This design was run with modified .lib files in place of the original ASAP7 PDK's. Gate delays, capacitances and power were changed (see the excerpt below), so these are not the results of the original ASAP7. The PDK's .lef, .gds and wire RC files are unchanged.

`src/rtl/vga_pattern_ctrl_if.sv`:
```
// Pixel-position, request and pixel-output bundle of the VGA pattern controller.
// master: the timing generator / control side; slave: the pattern controller.
interface vga_pattern_ctrl_if;
    logic [10:0] vga_xpos;
    logic [10:0] vga_ypos;
    logic        req_next;
    logic        req_prev;
    logic        auto_en;
    logic [1:0]  pattern_id;
    logic        sw_pending;
    logic [23:0] vga_data;

    modport master (
        output vga_xpos, vga_ypos, req_next, req_prev, auto_en,
        input  pattern_id, sw_pending, vga_data
    );

    modport slave (
        input  vga_xpos, vga_ypos, req_next, req_prev, auto_en,
        output pattern_id, sw_pending, vga_data
    );
endinterface

```
`src/rtl/vga_pattern_ctrl.sv`:
```
// VGA test-pattern generator: four patterns (colour bars H/V, checkerboard,
// grey ramp), switched only on entry to vertical blank, with optional timed
// auto-advance.
//
//   state | meaning
//   ------+---------------------------------------------------------------
//   RUN   | no switch outstanding; auto-advance may step on a frame boundary
//   PEND  | a manual step (direction in dir_next) waits for the frame boundary
module vga_pattern_ctrl #(
    parameter int H_DISP      = 640,
    parameter int V_DISP      = 480,
    parameter int AUTO_FRAMES = 120
) (
    input logic              clk_25m,
    input logic              rst,
    vga_pattern_ctrl_if.slave bus
);
    localparam int          BAND_H    = V_DISP / 8;
    localparam int          BAND_W    = H_DISP / 8;
    localparam logic [10:0] H_LIM     = 11'(H_DISP);
    localparam logic [10:0] V_LIM     = 11'(V_DISP);
    localparam logic [10:0] V_LAST    = 11'(V_DISP - 1);
    localparam logic [7:0]  AUTO_LAST = 8'(AUTO_FRAMES - 1);

    typedef enum logic {RUN = 1'b0, PEND = 1'b1} state_t;

    state_t      state, state_d;
    logic        dir_next, dir_next_d;   // 1 = step forward, 0 = step back
    logic [1:0]  pat, pat_d;
    logic [7:0]  auto_cnt, auto_cnt_d;
    logic [10:0] ypos_prev;
    logic [23:0] pix, vga_data_q;
    logic [2:0]  band_v, band_h;
    logic        fb, req_valid;

    function automatic logic [23:0] band_colour(input logic [2:0] b);
        case (b)
            3'd0:    return 24'hff0000;
            3'd1:    return 24'h00ff00;
            3'd2:    return 24'h0000ff;
            3'd3:    return 24'hffffff;
            3'd4:    return 24'h000000;
            3'd5:    return 24'hffff00;
            3'd6:    return 24'hff00ff;
            default: return 24'h00ffff;
        endcase
    endfunction

    assign fb        = (bus.vga_ypos == V_LIM) && (ypos_prev == V_LAST);
    assign req_valid = bus.req_next ^ bus.req_prev;

    // Line history so the frame boundary fires once, on entry to vertical blank.
    always_ff @(posedge clk_25m) begin
        if (rst) ypos_prev <= '0;
        else     ypos_prev <= bus.vga_ypos;
    end

    // FSM state, latched direction, current pattern and auto-advance counter.
    always_ff @(posedge clk_25m) begin
        if (rst) begin
            state    <= RUN;
            dir_next <= 1'b1;
            pat      <= 2'd0;
            auto_cnt <= 8'd0;
        end else begin
            state    <= state_d;
            dir_next <= dir_next_d;
            pat      <= pat_d;
            auto_cnt <= auto_cnt_d;
        end
    end

    // Next-state: manual steps apply only at the frame boundary and beat auto-advance.
    always_comb begin
        state_d    = state;
        dir_next_d = dir_next;
        pat_d      = pat;
        auto_cnt_d = auto_cnt;
        case (state)
            RUN: begin
                if (fb && bus.auto_en) begin
                    if (auto_cnt == AUTO_LAST) begin
                        pat_d      = pat + 2'd1;
                        auto_cnt_d = 8'd0;
                    end else begin
                        auto_cnt_d = auto_cnt + 8'd1;
                    end
                end
                // A request in the boundary cycle itself waits for the next boundary.
                if (req_valid) begin
                    state_d    = PEND;
                    dir_next_d = bus.req_next;
                end
            end
            PEND: begin
                if (fb) begin
                    state_d    = RUN;
                    auto_cnt_d = 8'd0;
                    // A request arriving on the boundary itself still wins over the latched one.
                    if (req_valid ? bus.req_next : dir_next) pat_d = pat + 2'd1;
                    else                                     pat_d = pat - 2'd1;
                end else if (req_valid) begin
                    dir_next_d = bus.req_next;
                end
            end
            default: state_d = RUN;
        endcase
        if (!bus.auto_en) auto_cnt_d = 8'd0;
    end

    // Pixel colour for the current position; bands clamp to 7 past the last full band.
    always_comb begin
        band_v = 3'd0;
        band_h = 3'd0;
        pix    = 24'h000000;
        for (int k = 1; k < 8; k++) begin
            if ({21'd0, bus.vga_ypos} >= 32'(k * BAND_H)) band_v = 3'(k);
            if ({21'd0, bus.vga_xpos} >= 32'(k * BAND_W)) band_h = 3'(k);
        end
        if (bus.vga_xpos < H_LIM && bus.vga_ypos < V_LIM) begin
            case (pat)
                2'd0:    pix = band_colour(band_v);
                2'd1:    pix = band_colour(band_h);
                2'd2:    pix = {24{bus.vga_xpos[5] ^ bus.vga_ypos[5]}};
                default: pix = {3{bus.vga_xpos[9:2]}};
            endcase
        end
    end

    // One-cycle registered pixel output.
    always_ff @(posedge clk_25m) begin
        if (rst) vga_data_q <= 24'h000000;
        else     vga_data_q <= pix;
    end

    assign bus.pattern_id = pat;
    assign bus.sw_pending = (state == PEND);
    assign bus.vga_data   = vga_data_q;
endmodule

```
`src/flat_wrapper.sv`:
```
// flat-port wrapper written by rule: the top's interface ports become plain ports
module vga_pattern_ctrl_flat 
#(
    parameter int H_DISP      = 640,
    parameter int V_DISP      = 480,
    parameter int AUTO_FRAMES = 120
)
  (clk_25m, rst, bus_vga_xpos, bus_vga_ypos, bus_req_next, bus_req_prev, bus_auto_en, bus_pattern_id, bus_sw_pending, bus_vga_data);
  vga_pattern_ctrl_if bus_i ();
  input logic clk_25m;
  input logic rst;
  input wire logic [$bits(bus_i.vga_xpos)-1:0] bus_vga_xpos;
  input wire logic [$bits(bus_i.vga_ypos)-1:0] bus_vga_ypos;
  input wire logic [$bits(bus_i.req_next)-1:0] bus_req_next;
  input wire logic [$bits(bus_i.req_prev)-1:0] bus_req_prev;
  input wire logic [$bits(bus_i.auto_en)-1:0] bus_auto_en;
  output wire logic [$bits(bus_i.pattern_id)-1:0] bus_pattern_id;
  output wire logic [$bits(bus_i.sw_pending)-1:0] bus_sw_pending;
  output wire logic [$bits(bus_i.vga_data)-1:0] bus_vga_data;
  assign bus_i.vga_xpos = bus_vga_xpos;
  assign bus_i.vga_ypos = bus_vga_ypos;
  assign bus_i.req_next = bus_req_next;
  assign bus_i.req_prev = bus_req_prev;
  assign bus_i.auto_en = bus_auto_en;
  assign bus_pattern_id = bus_i.pattern_id;
  assign bus_sw_pending = bus_i.sw_pending;
  assign bus_vga_data = bus_i.vga_data;
  vga_pattern_ctrl #(.H_DISP(H_DISP), .V_DISP(V_DISP), .AUTO_FRAMES(AUTO_FRAMES)) u_core (.clk_25m(clk_25m), .rst(rst), .bus(bus_i));
endmodule
```
`config.mk`:
```
export PLATFORM = asap7
export DESIGN_NAME = vga_pattern_ctrl_flat
export DESIGN_NICKNAME = d
export VERILOG_FILES = /design/src/rtl/vga_pattern_ctrl_if.sv /design/src/rtl/vga_pattern_ctrl.sv /design/src/flat_wrapper.sv
export SDC_FILE = /design/constraint.sdc
export NUM_CORES = 1
export LEC_CHECK = 0
export ABC_AREA = 0
export BUFFER_PORTS_ARGS = -buffer_cell BUFx4_ASAP7_75t_R
export CAP_MARGIN = 30
export CORE_MARGIN = 1
export CORE_UTILIZATION = 50
export CORNER = TC
export CTS_CLUSTER_SIZE = 24
export DETAILED_ROUTE_END_ITERATION = 10
export PLACE_DENSITY = 0.77
export SETUP_SLACK_MARGIN = 2.0
export SYNTH_ARGS = -nofsm -noshare
export SYNTH_HDL_FRONTEND = slang
export SYNTH_SLANG_ARGS = --single-unit
export TC_NLDM_LIB_FILES = /design/modified/asap7sc7p5t_AO_RVT_TT_nldm_211120.lib /design/modified/asap7sc7p5t_INVBUF_RVT_TT_nldm_220122.lib /design/modified/asap7sc7p5t_OA_RVT_TT_nldm_211120.lib /design/modified/asap7sc7p5t_SIMPLE_RVT_TT_nldm_211120.lib /design/modified/asap7sc7p5t_SEQ_RVT_TT_nldm_220123.lib
export TNS_END_PERCENT = 20
```
`constraint.sdc`:
```
# times in ps, capacitances in fF
create_clock -name clk_25m -period 368 [get_ports clk_25m]
set_input_delay 36.8 -clock clk_25m [delete_from_list [all_inputs] [get_ports clk_25m]]
set_output_delay 36.8 -clock clk_25m [all_outputs]
set_load 5 [all_outputs]
```
`asap7_excerpts/config.mk`:
```
# Excerpt of asap7/config.mk
# A value set with ?= is a default, which the design's own settings replace.
export DONT_USE_CELLS          = *x1p*_ASAP7* *xp*_ASAP7*
export DONT_USE_CELLS          += SDF* ICG*
export IO_PLACER_H             ?= M4
export IO_PLACER_V             ?= M5
export MIN_ROUTING_LAYER       ?= M2
export MIN_CLK_ROUTING_LAYER   ?= M4
export MAX_ROUTING_LAYER       ?= M7
```
`asap7_excerpts/tech.lef`:
```
# Excerpt of asap7/lef/asap7_tech_1x_201209.lef
LAYER M2
  TYPE ROUTING ;
  DIRECTION HORIZONTAL ;
  WIDTH 0.018 ;
  PITCH 0.045 0.036 ;
END M2
LAYER M3
  TYPE ROUTING ;
  DIRECTION VERTICAL ;
  PITCH 0.036 ;
  WIDTH 0.018 ;
END M3
LAYER M4
  TYPE ROUTING ;
  DIRECTION HORIZONTAL ;
  PITCH 0.048 ;
  WIDTH 0.024 ;
END M4
LAYER M5
  TYPE ROUTING ;
  DIRECTION VERTICAL ;
  PITCH 0.048 ;
  WIDTH 0.024 ;
END M5
LAYER M6
  TYPE ROUTING ;
  DIRECTION HORIZONTAL ;
  PITCH 0.064 ;
  WIDTH 0.032 ;
END M6
LAYER M7
  TYPE ROUTING ;
  DIRECTION VERTICAL ;
  PITCH 0.064 ;
  WIDTH 0.032 ;
  TYPE ROUTING ;
  DIRECTION VERTICAL ;
END M7
# Excerpt of asap7/lef/asap7sc7p5t_28_R_1x_220121a.lef
SITE asap7sc7p5t
  CLASS CORE ;
  SIZE 0.054 BY 0.270 ;
END asap7sc7p5t
```
`asap7_excerpts/setRC.tcl`:
```
# Excerpt of asap7/setRC.tcl
# Resistance in kohm and capacitance in fF, per um of wire. Final timing uses extracted values instead.
set_layer_rc -layer M2 -resistance 4.62311E-02 -capacitance 1.84542E-01
set_layer_rc -layer M3 -resistance 3.63251E-02 -capacitance 1.53955E-01
set_layer_rc -layer M4 -resistance 2.03083E-02 -capacitance 1.89434E-01
set_layer_rc -layer M5 -resistance 1.93005E-02 -capacitance 1.71593E-01
set_layer_rc -layer M6 -resistance 1.18619E-02 -capacitance 1.76146E-01
set_layer_rc -layer M7 -resistance 1.25311E-02 -capacitance 1.47030E-01
set_wire_rc -signal -resistance 3.23151E-02 -capacitance 1.73323E-01
set_wire_rc -clock -resistance 5.13971E-02 -capacitance 1.44549E-01
```
`asap7_excerpts/modified/cells.lib`:
```
/* modified .lib (not the original values) */
/* Excerpt of the modified library that the flow read. Cells: for some kinds of gate, the type with
   the most total area after synthesis of run 1. Some cells of the worst setup path after layout of
   run 1 are included. Some of that path's arcs have their delay table, with only the index points
   near the path's slews and loads. Where several tables fit an arc's edges, the slowest sets its
   delay; tables that set no delay on this path are left out. Further tables are examples, with
   their first few index points only. All files have the units and conditions of the first. Other
   cells, attributes and tables are omitted. */
/* /design/modified/asap7sc7p5t_AO_RVT_TT_nldm_211120.lib (modified) */
library (asap7sc7p5t_AO_RVT_TT_nldm_211120) {
  delay_model : table_lookup;
  capacitive_load_unit (1,ff);
  leakage_power_unit : "1pW";
  time_unit : "1ps";
  voltage_unit : "1V";
  nom_voltage : 0.7;
  lu_table_template (delay_template_7x7_x1) {
    variable_1 : input_net_transition;
    variable_2 : total_output_net_capacitance;
  }
  cell (AO221x1_ASAP7_75t_R) {
    area : 0.1458;
    leakage_power () {
      value : 99.8202;
    }
    pin (Y) {
      direction : output;
      function : "(A1 * A2) + (B1 * B2) + (C)";
      timing () {
        related_pin : "A1";
        timing_sense : positive_unate;
        timing_type : combinational;
        cell_rise (delay_template_7x7_x1) {
          index_1 ("5, 10");
          index_2 ("0.72, 1.44");
          values ( \
            "30.7156, 35.2804", \
            "32.4439, 37.0047" \
          );
        }
      }
    }
    pin (A1) {
      direction : input;
      capacitance : 0.684269;
    }
    pin (A2) {
      direction : input;
      capacitance : 0.634529;
    }
    pin (B1) {
      direction : input;
      capacitance : 0.750862;
    }
    pin (B2) {
      direction : input;
      capacitance : 0.703183;
    }
    pin (C) {
      direction : input;
      capacitance : 0.698404;
    }
  }
}
/* /design/modified/asap7sc7p5t_INVBUF_RVT_TT_nldm_220122.lib (modified) */
library (asap7sc7p5t_INVBUF_RVT_TT_nldm_211120) {
  lu_table_template (delay_template_7x7_x1) {
    variable_1 : input_net_transition;
    variable_2 : total_output_net_capacitance;
  }
  cell (BUFx2_ASAP7_75t_R) {
    area : 0.0729;
    leakage_power () {
      value : 90.0412;
    }
    pin (Y) {
      direction : output;
      function : "A";
      timing () {
        related_pin : "A";
        timing_sense : positive_unate;
        timing_type : combinational;
        cell_rise (delay_template_7x7_x1) {
          index_1 ("5, 10");
          index_2 ("1.44, 2.88");
          values ( \
            "20.2241, 24.1837", \
            "22.3471, 26.2235" \
          );
        }
      }
    }
    pin (A) {
      direction : input;
      capacitance : 0.598392;
    }
  }
  cell (INVx1_ASAP7_75t_R) {
    area : 0.04374;
    leakage_power () {
      value : 39.3923;
    }
    pin (Y) {
      direction : output;
      function : "!A";
      timing () {
        related_pin : "A";
        timing_sense : negative_unate;
        timing_type : combinational;
        cell_rise (delay_template_7x7_x1) {
          index_1 ("5, 10, 20");
          index_2 ("0.72, 1.44");
          values ( \
            "8.49579, 12.1047", \
            "10.7002, 14.2876", \
            "14.2596, 18.7804" \
          );
        }
      }
    }
    pin (A) {
      direction : input;
      capacitance : 0.644725;
    }
  }
}
/* /design/modified/asap7sc7p5t_OA_RVT_TT_nldm_211120.lib (modified) */
library (asap7sc7p5t_OA_RVT_TT_nldm_211120) {
  lu_table_template (delay_template_7x7_x1) {
    variable_1 : input_net_transition;
    variable_2 : total_output_net_capacitance;
  }
  power_lut_template (power_template_7x7_x1) {
    variable_1 : input_transition_time;
    variable_2 : total_output_net_capacitance;
  }
  cell (OA21x2_ASAP7_75t_R) {
    area : 0.10206;
    leakage_power () {
      value : 115.584;
    }
    pin (Y) {
      direction : output;
      function : "(A1 * B) + (A2 * B)";
      timing () {
        related_pin : "A1";
        timing_sense : positive_unate;
        timing_type : combinational;
        cell_rise (delay_template_7x7_x1) {
          index_1 ("5, 10");
          index_2 ("1.44, 2.88");
          values ( \
            "34.7076, 40.776", \
            "37.2101, 43.2744" \
          );
        }
      }
      internal_power () {
        related_pin : "B";
        when : "(!A1 * A2)";
        rise_power (power_template_7x7_x1) {
          index_1 ("5, 10");
          index_2 ("1.44, 2.88, 5.76");
          values ( \
            "0.132157, 0.138543, 0.145023", \
            "0.129339, 0.135533, 0.142178" \
          );
        }
      }
    }
    pin (A1) {
      direction : input;
      capacitance : 0.687808;
    }
    pin (A2) {
      direction : input;
      capacitance : 0.725265;
    }
    pin (B) {
      direction : input;
      capacitance : 0.710091;
    }
  }
}
/* /design/modified/asap7sc7p5t_SIMPLE_RVT_TT_nldm_211120.lib (modified) */
library (asap7sc7p5t_SIMPLE_RVT_TT_nldm_211120) {
  lu_table_template (delay_template_7x7_x1) {
    variable_1 : input_net_transition;
    variable_2 : total_output_net_capacitance;
  }
  power_lut_template (power_template_7x7_x1) {
    variable_1 : input_transition_time;
    variable_2 : total_output_net_capacitance;
  }
  cell (AND2x2_ASAP7_75t_R) {
    area : 0.08748;
    leakage_power () {
      value : 65.9058;
    }
    pin (Y) {
      direction : output;
      function : "(A * B)";
      timing () {
        related_pin : "B";
        timing_sense : positive_unate;
        timing_type : combinational;
        cell_rise (delay_template_7x7_x1) {
          index_1 ("5, 10, 20");
          index_2 ("1.44, 2.88, 5.76");
          values ( \
            "24.4281, 28.9796, 36.9087", \
            "26.5129, 31.0557, 38.9566", \
            "30.3535, 34.8628, 42.7871" \
          );
        }
      }
      internal_power () {
        related_pin : "B";
        rise_power (power_template_7x7_x1) {
          index_1 ("5, 10");
          index_2 ("1.44, 2.88");
          values ( \
            "0.122568, 0.128117", \
            "0.120201, 0.125688" \
          );
        }
      }
    }
    pin (A) {
      direction : input;
      capacitance : 0.521992;
    }
    pin (B) {
      direction : input;
      capacitance : 0.568428;
    }
  }
  cell (MAJx2_ASAP7_75t_R) {
    area : 0.13122;
    leakage_power () {
      value : 98.3205;
    }
    pin (Y) {
      direction : output;
      function : "(A * B) + (A * C) + (B * C)";
      timing () {
        related_pin : "A";
        timing_sense : positive_unate;
        timing_type : combinational;
        cell_rise (delay_template_7x7_x1) {
          index_1 ("5, 10, 20");
          index_2 ("1.44, 2.88, 5.76");
          values ( \
            "24.4233, 28.7571, 36.1156", \
            "26.0858, 30.411, 37.7692", \
            "29.7314, 34.0397, 41.397" \
          );
        }
      }
    }
    pin (A) {
      direction : input;
      capacitance : 0.60957;
    }
    pin (B) {
      direction : input;
      capacitance : 1.15026;
    }
    pin (C) {
      direction : input;
      capacitance : 0.97819;
    }
  }
  cell (NAND3x1_ASAP7_75t_R) {
    area : 0.16038;
    leakage_power () {
      value : 69.0217;
    }
    pin (Y) {
      direction : output;
      function : "(!A) + (!B) + (!C)";
      timing () {
        related_pin : "A";
        timing_sense : negative_unate;
        timing_type : combinational;
        cell_rise (delay_template_7x7_x1) {
          index_1 ("5, 10");
          index_2 ("0.72, 1.44");
          values ( \
            "12.0524, 16.0109", \
            "14.0843, 18.0654" \
          );
        }
      }
    }
    pin (A) {
      direction : input;
      capacitance : 1.33239;
    }
    pin (B) {
      direction : input;
      capacitance : 1.29814;
    }
    pin (C) {
      direction : input;
      capacitance : 1.24424;
    }
  }
  cell (NOR2x1_ASAP7_75t_R) {
    area : 0.08748;
    leakage_power () {
      value : 69.7534;
    }
    pin (Y) {
      direction : output;
      function : "(!A * !B)";
      timing () {
        related_pin : "A";
        timing_sense : negative_unate;
        timing_type : combinational;
        cell_rise (delay_template_7x7_x1) {
          index_1 ("5, 10");
          index_2 ("0.72, 1.44");
          values ( \
            "12.4398, 16.2004", \
            "14.4552, 18.2454" \
          );
        }
      }
    }
    pin (A) {
      direction : input;
      capacitance : 1.19162;
    }
    pin (B) {
      direction : input;
      capacitance : 1.21044;
    }
  }
  cell (OR4x1_ASAP7_75t_R) {
    area : 0.10206;
    leakage_power () {
      value : 54.1844;
    }
    pin (Y) {
      direction : output;
      function : "(A) + (B) + (C) + (D)";
      timing () {
        related_pin : "D";
        timing_sense : positive_unate;
        timing_type : combinational;
        cell_fall (delay_template_7x7_x1) {
          index_1 ("20, 40, 80");
          index_2 ("0.72, 1.44, 2.88");
          values ( \
            "41.9219, 46.2458, 53.2388", \
            "45.5389, 49.8501, 56.8077", \
            "50.7297, 55.1757, 62.4092" \
          );
        }
      }
    }
    pin (A) {
      direction : input;
      capacitance : 0.81676;
    }
    pin (B) {
      direction : input;
      capacitance : 0.756041;
    }
    pin (C) {
      direction : input;
      capacitance : 0.750454;
    }
    pin (D) {
      direction : input;
      capacitance : 0.777108;
    }
  }
  cell (OR5x1_ASAP7_75t_R) {
    area : 0.11664;
    pin (Y) {
      direction : output;
      function : "(A) + (B) + (C) + (D) + (E)";
      timing () {
        related_pin : "B";
        timing_sense : positive_unate;
        timing_type : combinational;
        cell_fall (delay_template_7x7_x1) {
          index_1 ("20, 40");
          index_2 ("2.88, 5.76");
          values ( \
            "58.5787, 71.1627", \
            "63.1575, 75.7358" \
          );
        }
      }
    }
    pin (A) {
      direction : input;
      capacitance : 0.707826;
    }
    pin (B) {
      direction : input;
      capacitance : 0.643444;
    }
    pin (C) {
      direction : input;
      capacitance : 0.641168;
    }
    pin (D) {
      direction : input;
      capacitance : 0.642031;
    }
    pin (E) {
      direction : input;
      capacitance : 0.693143;
    }
  }
  cell (XNOR2x2_ASAP7_75t_R) {
    area : 0.16038;
    leakage_power () {
      value : 118.269;
    }
    pin (Y) {
      direction : output;
      function : "(A * B) + (!A * !B)";
    }
    pin (A) {
      direction : input;
      capacitance : 1.06019;
    }
    pin (B) {
      direction : input;
      capacitance : 1.02498;
    }
  }
  cell (XOR2x2_ASAP7_75t_R) {
    area : 0.16038;
    pin (Y) {
      direction : output;
      function : "(A * !B) + (!A * B)";
      timing () {
        related_pin : "B";
        timing_sense : negative_unate;
        timing_type : combinational;
        when : "A";
        cell_rise (delay_template_7x7_x1) {
          index_1 ("20, 40");
          index_2 ("1.44, 2.88, 5.76");
          values ( \
            "71.7049, 78.906, 91.2735", \
            "82.8698, 90.196, 102.556" \
          );
        }
      }
    }
    pin (A) {
      direction : input;
      capacitance : 1.00371;
    }
    pin (B) {
      direction : input;
      capacitance : 1.05951;
    }
  }
}
/* /design/modified/asap7sc7p5t_SEQ_RVT_TT_nldm_220123.lib (modified) */
library (asap7sc7p5t_SEQ_RVT_TT_nldm_220123) {
  lu_table_template (delay_template_7x7) {
    variable_1 : input_net_transition;
    variable_2 : total_output_net_capacitance;
  }
  power_lut_template (passive_power_template_7x1) {
    variable_1 : input_transition_time;
  }
  cell (DFFHQNx1_ASAP7_75t_R) {
    area : 0.2916;
    leakage_power () {
      value : 133.247;
    }
    pin (QN) {
      direction : output;
      function : "IQN";
      timing () {
        related_pin : "CLK";
        timing_sense : non_unate;
        timing_type : rising_edge;
        cell_fall (delay_template_7x7) {
          index_1 ("40, 80");
          index_2 ("1.44, 2.88");
          values ( \
            "70.4592, 80.0194", \
            "79.3562, 88.9217" \
          );
        }
      }
    }
    pin (CLK) {
      direction : input;
      capacitance : 0.493725;
      internal_power () {
        when : "(!D * !QN)";
        fall_power (passive_power_template_7x1) {
          index_1 ("5, 10");
          values ( \
            "0.390209, 0.387875" \
          );
        }
      }
    }
    pin (D) {
      direction : input;
      capacitance : 0.581175;
    }
    ff (IQN,IQNN) {
      clocked_on : "CLK";
      next_state : "!D";
    }
  }
}
```
# results with the modified .lib
Cells and area after synthesis of run 1, for the excerpt's cell types
cells by type
  cell                           count  total area (µm²)
  DFFHQNx1                       47     13.705
  OA21x2                         26     2.654
  AND2x2                         27     2.362
  INVx1                          50     2.187
  AO221x1                        11     1.604
  NAND3x1                        8      1.283
  OR4x1                          12     1.225
  BUFx2                          13     0.948
  OR5x1                          7      0.816
  NOR2x1                         8      0.700
  XNOR2x2                        4      0.642
  XOR2x2                         2      0.321
  MAJx2                          2      0.262
  types not in the excerpt (16)  77     7.932
  total                          294    36.640

Worst setup path after layout of run 1, arc by arc
Extracted parasitics: loads include the wires, and delays are computed at the effective capacitance, not at the whole load.

launch
  path kind = register -> register
  clock arrival at the launching flip-flop = 68.9 ps

arcs
  cell      pins       transitions   input wire delay (ps)  input slew (ps)  fanout  load capacitance (fF)  arc delay (ps)  arrival at the output (ps)
  DFFHQNx1  CLK to QN  rise to fall  0.0                    50.7             2       1.62                   74.0            142.8
  OR3x1     A to Y     fall to fall  0.1                    30.4             1       0.87                   35.2            178.2
  OR5x1     C to Y     fall to fall  0.1                    14.0             2       1.56                   53.0            231.3
  OR5x1     B to Y     fall to fall  0.1                    23.9             4       3.47                   61.9            293.3
  OR4x1     D to Y     fall to fall  0.2                    38.8             2       1.83                   51.5            345.0
  XOR2x2    B to Y     fall to rise  0.1                    23.7             1       0.59                   69.5            414.6
  AND2x2    B to Y     rise to rise  0.0                    18.0             1       0.64                   27.1            441.7

end of the path
  arrival time = 441.7 ps
  data required time = 426.1 ps
  setup slack = -15.6 ps

# results with the modified .lib
==> results.py, run 1 <==
metrics = {
    "layout": {
        "fin_area_um2": 49.3,
        "multi_input_area_um2": 19.5,
        "area_growth_pct": 34.6,
        "nFillCells": 364,
        "fin_cells": 466,
        "seq_area_um2": 13.7,
        "postLayoutCoreUtil_pct": 69.1,
        "final_common_cell": "BUFx3",
        "final_cell_mix": "BUFx3 (56), BUFx4 (51), INVx1 (49), DFFHQNx1 (46)",
        "drive_gt1_share_pct": 50.7,
        "fin_nets": 430,
        "num_antenna_cells": 0,
    },
    "sta": {
        "clock_skew_ps": 8.38,
        "fin_crit_ps": 384,
        "fin_setup_tns_ps": -40.2,
        "clock.fmax_mhz": 2610,
        "fin_ws_ps": -15.6,
        "tightest_slew_ps": 83.1,
        "finalHoldViolCount": 0,
        "timing.final.crit_share_pct": 104,
        "rsz0062_at_grt": "true",
        "max-slew-margin-rel_pct": 74.0,
        "drv_slew": 0,
        "setup_viol": 5,
        "fin_hold_ws_ps": 6.54,
    },
    "floorplanning": {
        "coreArea_um2": 71.4,
        "io_pins": 54,
        "die_h_um": 10.6,
        "die_area_um2": 112,
        "start_util_pct": 51.3,
        "die_x_um": 10.6,
        "rows": 31,
    },
    "placement": {
        "port_buffers": 51,
        "post-dp-hpwl_um": 546,
        "place_area_um2": 48.2,
        "place_ws_ps": -36.1,
        "dp.cells": 452,
        "gp_congestion": 0.542,
    },
    "power_and_ir_drop": {
        "p_comb_share_pct": 23.1,
        "p_sw_share_pct": 37.9,
        "total_leakage_power_nw": 32.4,
        "vdd_drop_max_mv": 1.48,
        "seq_power_share_pct": 48.4,
        "p_clk_share_pct": 28.6,
        "cellInternalPower_mw": 0.136,
        "finalPower_mw": 0.220,
        "p_switching_mw": 0.0834,
        "power.density_mw_per_mm2": 4460,
    },
    "critical_path": {
        "endpoint_kind": "register",
        "critical_path_arrival_ps": 442,
        "path_class": "reg2reg",
        "worst_setup_path_start_kind": "register",
        "path_max_fanout": 4,
        "required_ps": 426,
    },
    "job": {
        "maxCapViolations": 0,
    },
    "detailed_routing": {
        "dr.pass1.iters": 4,
        "via_count": 2834,
        "drtIter0Drc": 45,
        "viasPerCell": 6.08,
        "wl_per_cell_um": 1.43,
        "drc": 0,
        "ant_nets": 0,
        "wirelength_um": 668,
    },
    "synth": {
        "yosysWarnings": 1,
        "yosysSeqAreaShare_pct": 37.4,
        "synth_cells": 294,
        "avgSynthCellArea_um2": 0.125,
        "synth_seq_cells": 47,
        "synth.net_count": 321,
        "synth_area_um2": 36.6,
        "synth.distinct_cells": 29,
    },
    "cts": {
        "clk_latency_ps": 71,
        "numCtsBuffers": 5,
        "clock_path_buffers": 2,
        "clk_pin_slew_ps": 51,
        "ctsResizeCount": 0,
        "clock-sinks": 47,
        "htreeDepth": 2,
        "cts_root_buf": "BUFx2",
        "cts_tree": "built",
    },
    "global_routing": {
        "grt_pass1_wl_mm": 1.12,
        "grt_pass1_vias": 2674,
        "grt_max_degree": 25,
        "gr-total-overflow": 0,
        "track_usage_pct": 7.64,
    },
    "min_path": {
        "hold_class": "in2reg",
    },
    "status": {
        "status": "finished, violations left",
        "violations": "negative setup slack",
    },
}
[routing by layer]
layer	GRT usage [%]	vias to the layer above	part of all wire (%)	wire length, µm
M7	0	-	0	0
M5	2.81	0	3.9	26
M4	2.26	30	6.9	46
M2	16.2	1442	39	260
M6	0	0	0	0
M3	15.8	140	50	335
M1	-	1222	-	-
[timing repair]
item,CTS,global route
endpoints found under the setup margin,4,5
endpoints found under the hold margin,4,0
pin swaps,7,6
hold buffers,3,0
setup buffers,1,2
[sequential cells by signal, indices dropped and copies added, names as in the netlist]
register and count:
u_core.dir_next 1, u_core.ypos_prev 11, u_core.bus.sw_pending 1, u_core.auto_cnt 8, u_core.bus.vga_data 24, u_core.bus.pattern_id 2
[layout make-up]
| class | instances | area share (%) |
|---|---|---|
| clock buffers | 5 | 0.739 |
| clock inverters | 3 | 0.473 |
| inverters | 50 | 4.52 |
| multi-input cells | 181 | 39.5 |
| flip-flops and latches | 47 | 27.8 |
| well taps | 62 | 3.67 |
| repair buffers | 118 | 23.3 |
[final timing paths]
path / from / end / slack (ps) / depth (start not counted)
setup / recovery: u_core.ypos_prev[1] / u_core.auto_cnt[5] / -16 / 6
hold / removal: bus_vga_ypos[6] / u_core.ypos_prev[6] / 7 / 2
setup reg to reg: u_core.ypos_prev[1] / u_core.auto_cnt[5] / -16 / 6
hold reg to reg: u_core.auto_cnt[6] / u_core.auto_cnt[6] / 82 / 2
[kinds of logic after synthesis]
family / count (synthesis) / synth area share [%]
AND/OR/NAND/NOR: 104 / 27.9
AO/OA/AOI/OAI: 69 / 21.8
flip-flops: 47 / 37.4
buffers and inverters: 66 / 9.59
XOR/XNOR: 6 / 2.63
adder cells (fa/ha/maj): 2 / 0.716
[worst max-delay path: stages, from the launching register on]
cell      delay, ps
DFFHQNx1         74
OR3x1            35
OR5x1            53
OR5x1            62
OR4x1            51
XOR2x2           69
AND2x2           27
[power groups by stage]
stage               clock network [mW]  logic [mW]  registers [mW]
finish                          0.0628      0.0507           0.106
global route                    0.0681      0.0530           0.107
CTS                             0.0637      0.0506           0.106
detailed placement                   0      0.0501           0.111
global placement                     0      0.0496           0.111
floorplan                            0      0.0287           0.111
[synth_stat cells]
cell type,count,area [µm²]
BUFx2,13,0.948
AOI21x1,4,0.467
AND2x2,27,2.36
AND3x1,9,0.787
MAJx2,2,0.262
OA211x2,6,0.700
OAI22x1,1,0.146
NAND3x1,8,1.28
AO21x1,10,0.875
AND4x1,5,0.510
XNOR2x2,4,0.642
OR5x1,7,0.816
BUFx3,1,0.0875
OAI21x1,8,0.933
NOR3x1,1,0.160
OA21x2,26,2.65
OR2x2,9,0.787
OR3x1,11,0.962
AOI221x1,1,0.204
BUFx6f,2,0.292
NOR2x1,8,0.700
XOR2x2,2,0.321
DFFHQNx1,47,13.7
INVx1,50,2.19
OR4x1,12,1.22
AO221x1,11,1.60
OA221x2,1,0.233
NAND2x1,7,0.612
AOI211x1,1,0.175
No activity file was read; power rests on OpenSTA's default activity.
==> inputs of run 2 (changes only) <==
--- a/config.mk
+++ b/config.mk
@@ -7,13 +7,12 @@
 export LEC_CHECK = 0
 export ABC_AREA = 0
 export BUFFER_PORTS_ARGS = -buffer_cell BUFx4_ASAP7_75t_R
-export CAP_MARGIN = 30
 export CORE_MARGIN = 1
 export CORE_UTILIZATION = 50
 export CORNER = TC
 export CTS_CLUSTER_SIZE = 24
 export DETAILED_ROUTE_END_ITERATION = 10
-export PLACE_DENSITY = 0.77
+export PLACE_DENSITY = 0.74
 export SETUP_SLACK_MARGIN = 2.0
 export SYNTH_ARGS = -nofsm -noshare
 export SYNTH_HDL_FRONTEND = slang
==> constraint.sdc (replaced) <==
# times in ps, capacitances in fF
create_clock -name clk_25m -period 420 [get_ports clk_25m]
set_input_delay 42 -clock clk_25m [delete_from_list [all_inputs] [get_ports clk_25m]]
set_output_delay 42 -clock clk_25m [all_outputs]
set_load 5 [all_outputs]
# results with the modified .lib
==> run 2 against run 1 <==
The run now ends clean. Sequential cell count did not move. Power fell by 13%. Non-clock buffer count fell by 41. Design area fell by 8.2%. Register-to-register slack improved by 42 ps. First-iteration DRC count rose by 140%. Global-route usage fell by 0.45 points. Fmax fell by 2.5%. Die area did not move. Critical path depth did not move. Combinational power fell by 25%. Clock-buffer cell count rose by 1. Critical path type unchanged.
==> results.py, run 2 (synthesis results as in run 1) <==
metrics = {
    "placement": {
        "place_ws_ps": -4.63,
        "post-dp-hpwl_um": 508,
        "gp_congestion": 0.555,
        "port_buffers": 51,
    },
    "sta": {
        "drv_slew": 0,
        "rsz0062_at_grt": "false",
        "setup_viol": 0,
        "finalHoldViolCount": 0,
        "timing.final.crit_share_pct": 93.7,
        "clock.fmax_mhz": 2540,
        "clock_skew_ps": 6.64,
        "fin_ws_ps": 26.6,
        "tightest_slew_ps": 177,
        "fin_crit_ps": 393,
        "max-slew-margin-rel_pct": 44.8,
    },
    "detailed_routing": {
        "wl_m4_um": 43,
        "dr_wl_m3_um": 316,
        "wirelength_um": 635,
        "viasPerCell": 6.29,
        "via_count": 2672,
        "ant_nets": 0,
        "wl_per_cell_um": 1.49,
        "drc": 0,
        "drtIter0Drc": 106,
        "wl_m2_um": 251,
        "dr.pass1.iters": 3,
    },
    "floorplanning": {
        "coreArea_um2": 71.4,
        "io_pins": 54,
        "start_util_pct": 51.3,
        "rows": 31,
        "die_h_um": 10.6,
        "die_x_um": 10.6,
        "die_area_um2": 112,
    },
    "layout": {
        "largest_register_ffs": 24,
        "area_growth_pct": 23.5,
        "fin_nets": 389,
        "postLayoutCoreUtil_pct": 63.4,
        "nFillCells": 402,
        "num_antenna_cells": 0,
        "drive_gt1_share_pct": 44.9,
        "final_common_cell": "BUFx4",
        "final_cell_mix": "BUFx4 (51), INVx1 (49), DFFHQNx1 (47), AND2x2 (27), OA21x2 (26)",
    },
    "global_routing": {
        "grt_pass1_vias": 2502,
        "grt_pass1_wl_mm": 1.05,
        "gr-total-overflow": 0,
        "grt_max_degree": 25,
        "track_usage_pct": 7.19,
    },
    "cts": {
        "htreeDepth": 2,
        "clk_latency_ps": 70,
        "ctsResizeCount": 0,
        "clock-sinks": 47,
        "numCtsBuffers": 5,
        "clk_pin_slew_ps": 54,
        "cts_root_buf": "BUFx2",
        "clock_path_buffers": 2,
        "cts_tree": "built",
    },
    "critical_path": {
        "path_class": "reg2reg",
        "worst_setup_path_start_kind": "register",
        "endpoint_kind": "register",
        "critical_path_arrival_ps": 448,
        "required_ps": 474,
        "path_max_fanout": 8,
    },
    "power_and_ir_drop": {
        "vdd_drop_max_mv": 1.48,
        "finalPower_mw": 0.192,
        "total_leakage_power_nw": 27.8,
        "power.density_mw_per_mm2": 4240,
    },
    "min_path": {
        "hold_class": "in2reg",
    },
    "job": {
        "maxCapViolations": 0,
    },
    "status": {
        "status": "completed",
    },
}
[run 2: cell types whose count changed in the layout (fill, tap and decap cells not counted), sizes merged]
cell,before,now
BUF,123,83
INV,53,52
[run 2: repair_timing]
action                    in CTS  in global routing
setup buffers                  0                  0
hold buffers                   3                  3
hold endpoints to repair       5                  3
[run 2: final timing paths]
kind / start / to / slack [ps] / cells after the start
hold / removal: rst / u_core.bus.sw_pending / 7 / 3
setup / recovery: u_core.bus.pattern_id[0] / u_core.bus.vga_data[13] / 27 / 6
hold reg to reg: u_core.auto_cnt[6] / u_core.auto_cnt[6] / 81 / 2
setup reg to reg: u_core.bus.pattern_id[0] / u_core.bus.vga_data[13] / 27 / 6
[run 2: power by group]
| group | leakage (nW) | total (mW) | internal [mW] | switching (mW) |
|---|---|---|---|---|
| clock | 0.560 | 0.0608 | 0.0145 | 0.0463 |
| combinational | 21.2 | 0.0381 | 0.0142 | 0.0239 |
| sequential | 6.04 | 0.0931 | 0.0914 | 0.00178 |
[run 2: critical path: stages (launching register included)]
cell      delay, ps
DFFHQNx1         77
INVx2            30
AND2x2           39
OA211x2          51
OAI21x1          71
NAND3x1          56
OA21x2           51
[run 2: through the flow]
stage	setup TNS [ps]	instance area (µm²)	cells	hold slack (ps)
after global placement	-12.9	44.1	411	74.3
final	0	45.3	425	7.33
after global routing	0	45.3	425	3.34
after floorplan	0	36.7	294	37.6
after detailed placement	-32.0	44.1	411	74.1
after CTS	0	45.0	422	0.321
[run 2: routing by layer]
layer / track usage, % / vias to the layer above / share of wire, %
M7: 0 / - / 0
M4: 2.45 / 32 / 6.8
M5: 2.36 / 0 / 3.8
M3: 14.4 / 110 / 50
M1: - / 1140 / -
M2: 15.8 / 1390 / 40
M6: 0 / 0 / 0
[run 2: final cells by class]
cell class | count | area, µm² | area share (%)
repair buffers | 77 | 7.39 | 16.3
clock buffers | 6 | 0.539 | 1.19
well taps | 62 | 1.81 | 3.99
multi-input cells | 181 | 19.4 | 42.9
inverters | 50 | 2.20 | 4.86
flip-flops and latches | 47 | 13.7 | 30.3
clock inverters | 2 | 0.190 | 0.419
==> inputs of run 3 (changes only) <==
--- a/config.mk
+++ b/config.mk
@@ -12,7 +12,7 @@
 export CORNER = TC
 export CTS_CLUSTER_SIZE = 24
 export DETAILED_ROUTE_END_ITERATION = 10
-export PLACE_DENSITY = 0.74
+export PLACE_DENSITY = 0.77
 export SETUP_SLACK_MARGIN = 2.0
 export SYNTH_ARGS = -nofsm -noshare
 export SYNTH_HDL_FRONTEND = slang
==> constraint.sdc (replaced) <==
# times in ps, capacitances in fF
create_clock -name clk_25m -period 336 [get_ports clk_25m]
set_input_delay 33.6 -clock clk_25m [delete_from_list [all_inputs] [get_ports clk_25m]]
set_output_delay 33.6 -clock clk_25m [all_outputs]
set_load 5 [all_outputs]
# results with the modified .lib
==> run 3 against run 2 <==
The flow now finishes with violations (negative setup slack). Power is 30% higher. Design area is 12% higher. Highest routed layer unchanged. Worst setup slack worse by 81 ps. First-iteration DRC count is 44% lower. Largest cell class unchanged. Final cell count is 12% higher. Clock power is 26% higher. Register-to-register slack worse by 81 ps.
==> results.py, run 3 (synthesis results as in run 1) <==
metrics = {
    "status": {
        "status": "finished, violations left",
        "violations": "negative setup slack",
    },
    "detailed_routing": {
        "dr.pass1.iters": 3,
        "drtIter0Drc": 59,
        "wl_per_cell_um": 1.45,
        "viasPerCell": 6.11,
        "via_count": 2914,
        "ant_nets": 0,
        "top_layer": "M5",
        "wirelength_um": 692,
        "wl_m2_um": 268,
        "wl_m4_um": 51,
        "dr_wl_m3_um": 343,
        "drc": 0,
    },
    "critical_path": {
        "critical_path.top_delay_family": "simple AND/OR/NAND/NOR gates",
        "critical_path_arrival_ps": 449,
        "worst_setup_path_start_kind": "register",
        "max_stage_delay_ps": 75,
        "path_max_fanout": 5,
        "required_ps": 394,
        "endpoint_kind": "register",
        "crit_buf_inv": 0,
        "path_class": "reg2reg",
        "cp_cell_sequence": "OR3x1, OR5x1, OR5x1, OR4x1, XOR2x2, AND2x2",
        "cpMaxStageDelayCell": "DFFHQNx1",
        "crit_path_frequent_cell": "OR5x1",
    },
    "layout": {
        "largest_register_ffs": 24,
        "final_common_cell": "BUFx3",
        "final_cell_mix": "BUFx3 (66), BUFx4 (51), INVx1 (49), DFFHQNx1 (46)",
        "fin_area_um2": 50.5,
        "fin_nets": 441,
        "drive_gt1_share_pct": 52.0,
        "area_growth_pct": 38.0,
        "num_antenna_cells": 0,
        "nFillCells": 377,
    },
    "cts": {
        "clk_pin_slew_ps": 54,
        "clock-sinks": 47,
        "cts_root_buf": "BUFx2",
        "clock_path_buffers": 2,
        "htreeDepth": 2,
        "clk_latency_ps": 71,
        "numCtsBuffers": 5,
        "cts_tree": "built",
    },
    "global_routing": {
        "track_usage_pct": 7.93,
        "grt_pass1_wl_mm": 1.16,
        "grt_max_degree": 25,
        "gr-total-overflow": 0,
        "grt_pass1_vias": 2781,
    },
    "sta": {
        "drv_slew": 0,
        "timing.final.crit_share_pct": 116,
        "setup_viol": 11,
        "clock.fmax_mhz": 2560,
        "rsz0062_at_grt": "true",
        "fin_setup_tns_ps": -282,
        "tightest_slew_ps": 82.7,
        "fin_ws_ps": -54.2,
        "fin_hold_ws_ps": 10.6,
        "clock_skew_ps": 7.40,
        "fin_crit_ps": 390,
        "finalHoldViolCount": 0,
        "max-slew-margin-rel_pct": 74.2,
    },
    "placement": {
        "place_ws_ps": -63.0,
        "gp_congestion": 0.541,
        "place_area_um2": 49.4,
        "post-dp-hpwl_um": 569,
        "port_buffers": 51,
    },
    "floorplanning": {
        "io_pins": 54,
        "coreArea_um2": 71.4,
        "die_h_um": 10.6,
        "die_x_um": 10.6,
        "die_area_um2": 112,
        "start_util_pct": 51.3,
        "rows": 31,
    },
    "job": {
        "maxCapViolations": 0,
    },
    "power_and_ir_drop": {
        "finalPower_mw": 0.250,
        "vdd_drop_max_mv": 1.53,
        "power.density_mw_per_mm2": 4950,
        "total_leakage_power_nw": 33.9,
    },
    "min_path": {
        "hold_class": "in2reg",
    },
}
==> run 3: changes by cell type in the layout (fill, tap and decap cells not counted), sizes merged <==
cell  before  now
BUF       83  135
==> run 3: worst paths after layout <==
path                  startpoint                   to  slack [ps]  depth (start not counted)
max          u_core.ypos_prev[1]   u_core.auto_cnt[5]         -54                          6
min              bus_vga_ypos[1]  u_core.ypos_prev[1]          11                          3
max reg2reg  u_core.ypos_prev[1]   u_core.auto_cnt[5]         -54                          6
min reg2reg   u_core.auto_cnt[1]   u_core.auto_cnt[1]          88                          2
==> run 3: final cells by class <==
type / count / area, µm² / area share (%)
clock inverter: 2 / 0.190 / 0.375
clock buffer: 6 / 0.539 / 1.07
multi-input combinational: 181 / 19.5 / 38.5
timing repair buffer: 129 / 12.6 / 24.9
inverter: 50 / 2.23 / 4.41
sequential: 47 / 13.7 / 27.1
tap: 62 / 1.81 / 3.58
==> run 3: through the flow <==
| stage | instances | utilization [%] |
|---|---|---|
| finish | 477 | 70.8 |
| global route | 477 | 70.8 |
| CTS | 476 | 70.6 |
| detailed placement | 464 | 69.1 |
| global placement | 464 | 69.1 |
| floorplan | 294 | - |
==> run 3: worst reg2reg max path, stage by stage, from the launching register on <==
cell	delay [ps]
DFFHQNx1	75
OR3x1	36
OR5x1	53
OR5x1	65
OR4x1	54
XOR2x2	69
AND2x2	28
==> run 3: power by group <==
group	internal, mW	switching [mW]	leakage (nW)
clock network	0.0181	0.0584	0.560
registers	0.114	0.00227	6.07
logic	0.0242	0.0329	27.3
==> run 3: timing repair <==
item / in CTS / in global routing
hold endpoints to repair: 3 / 0
setup buffers: 2 / 1
gates resized for setup: 0 / 0
setup endpoints to repair: 10 / 20
pin swaps: 16 / 1
hold buffers: 2 / 0
==> run 3: layer usage <==
layer | GRT usage (%) | vias up
M4 | 2.26 | 32
M2 | 16.3 | 1509
M7 | 0 | -
M6 | 0 | 0
M5 | 2.96 | 0
M3 | 16.8 | 129
M1 | - | 1244
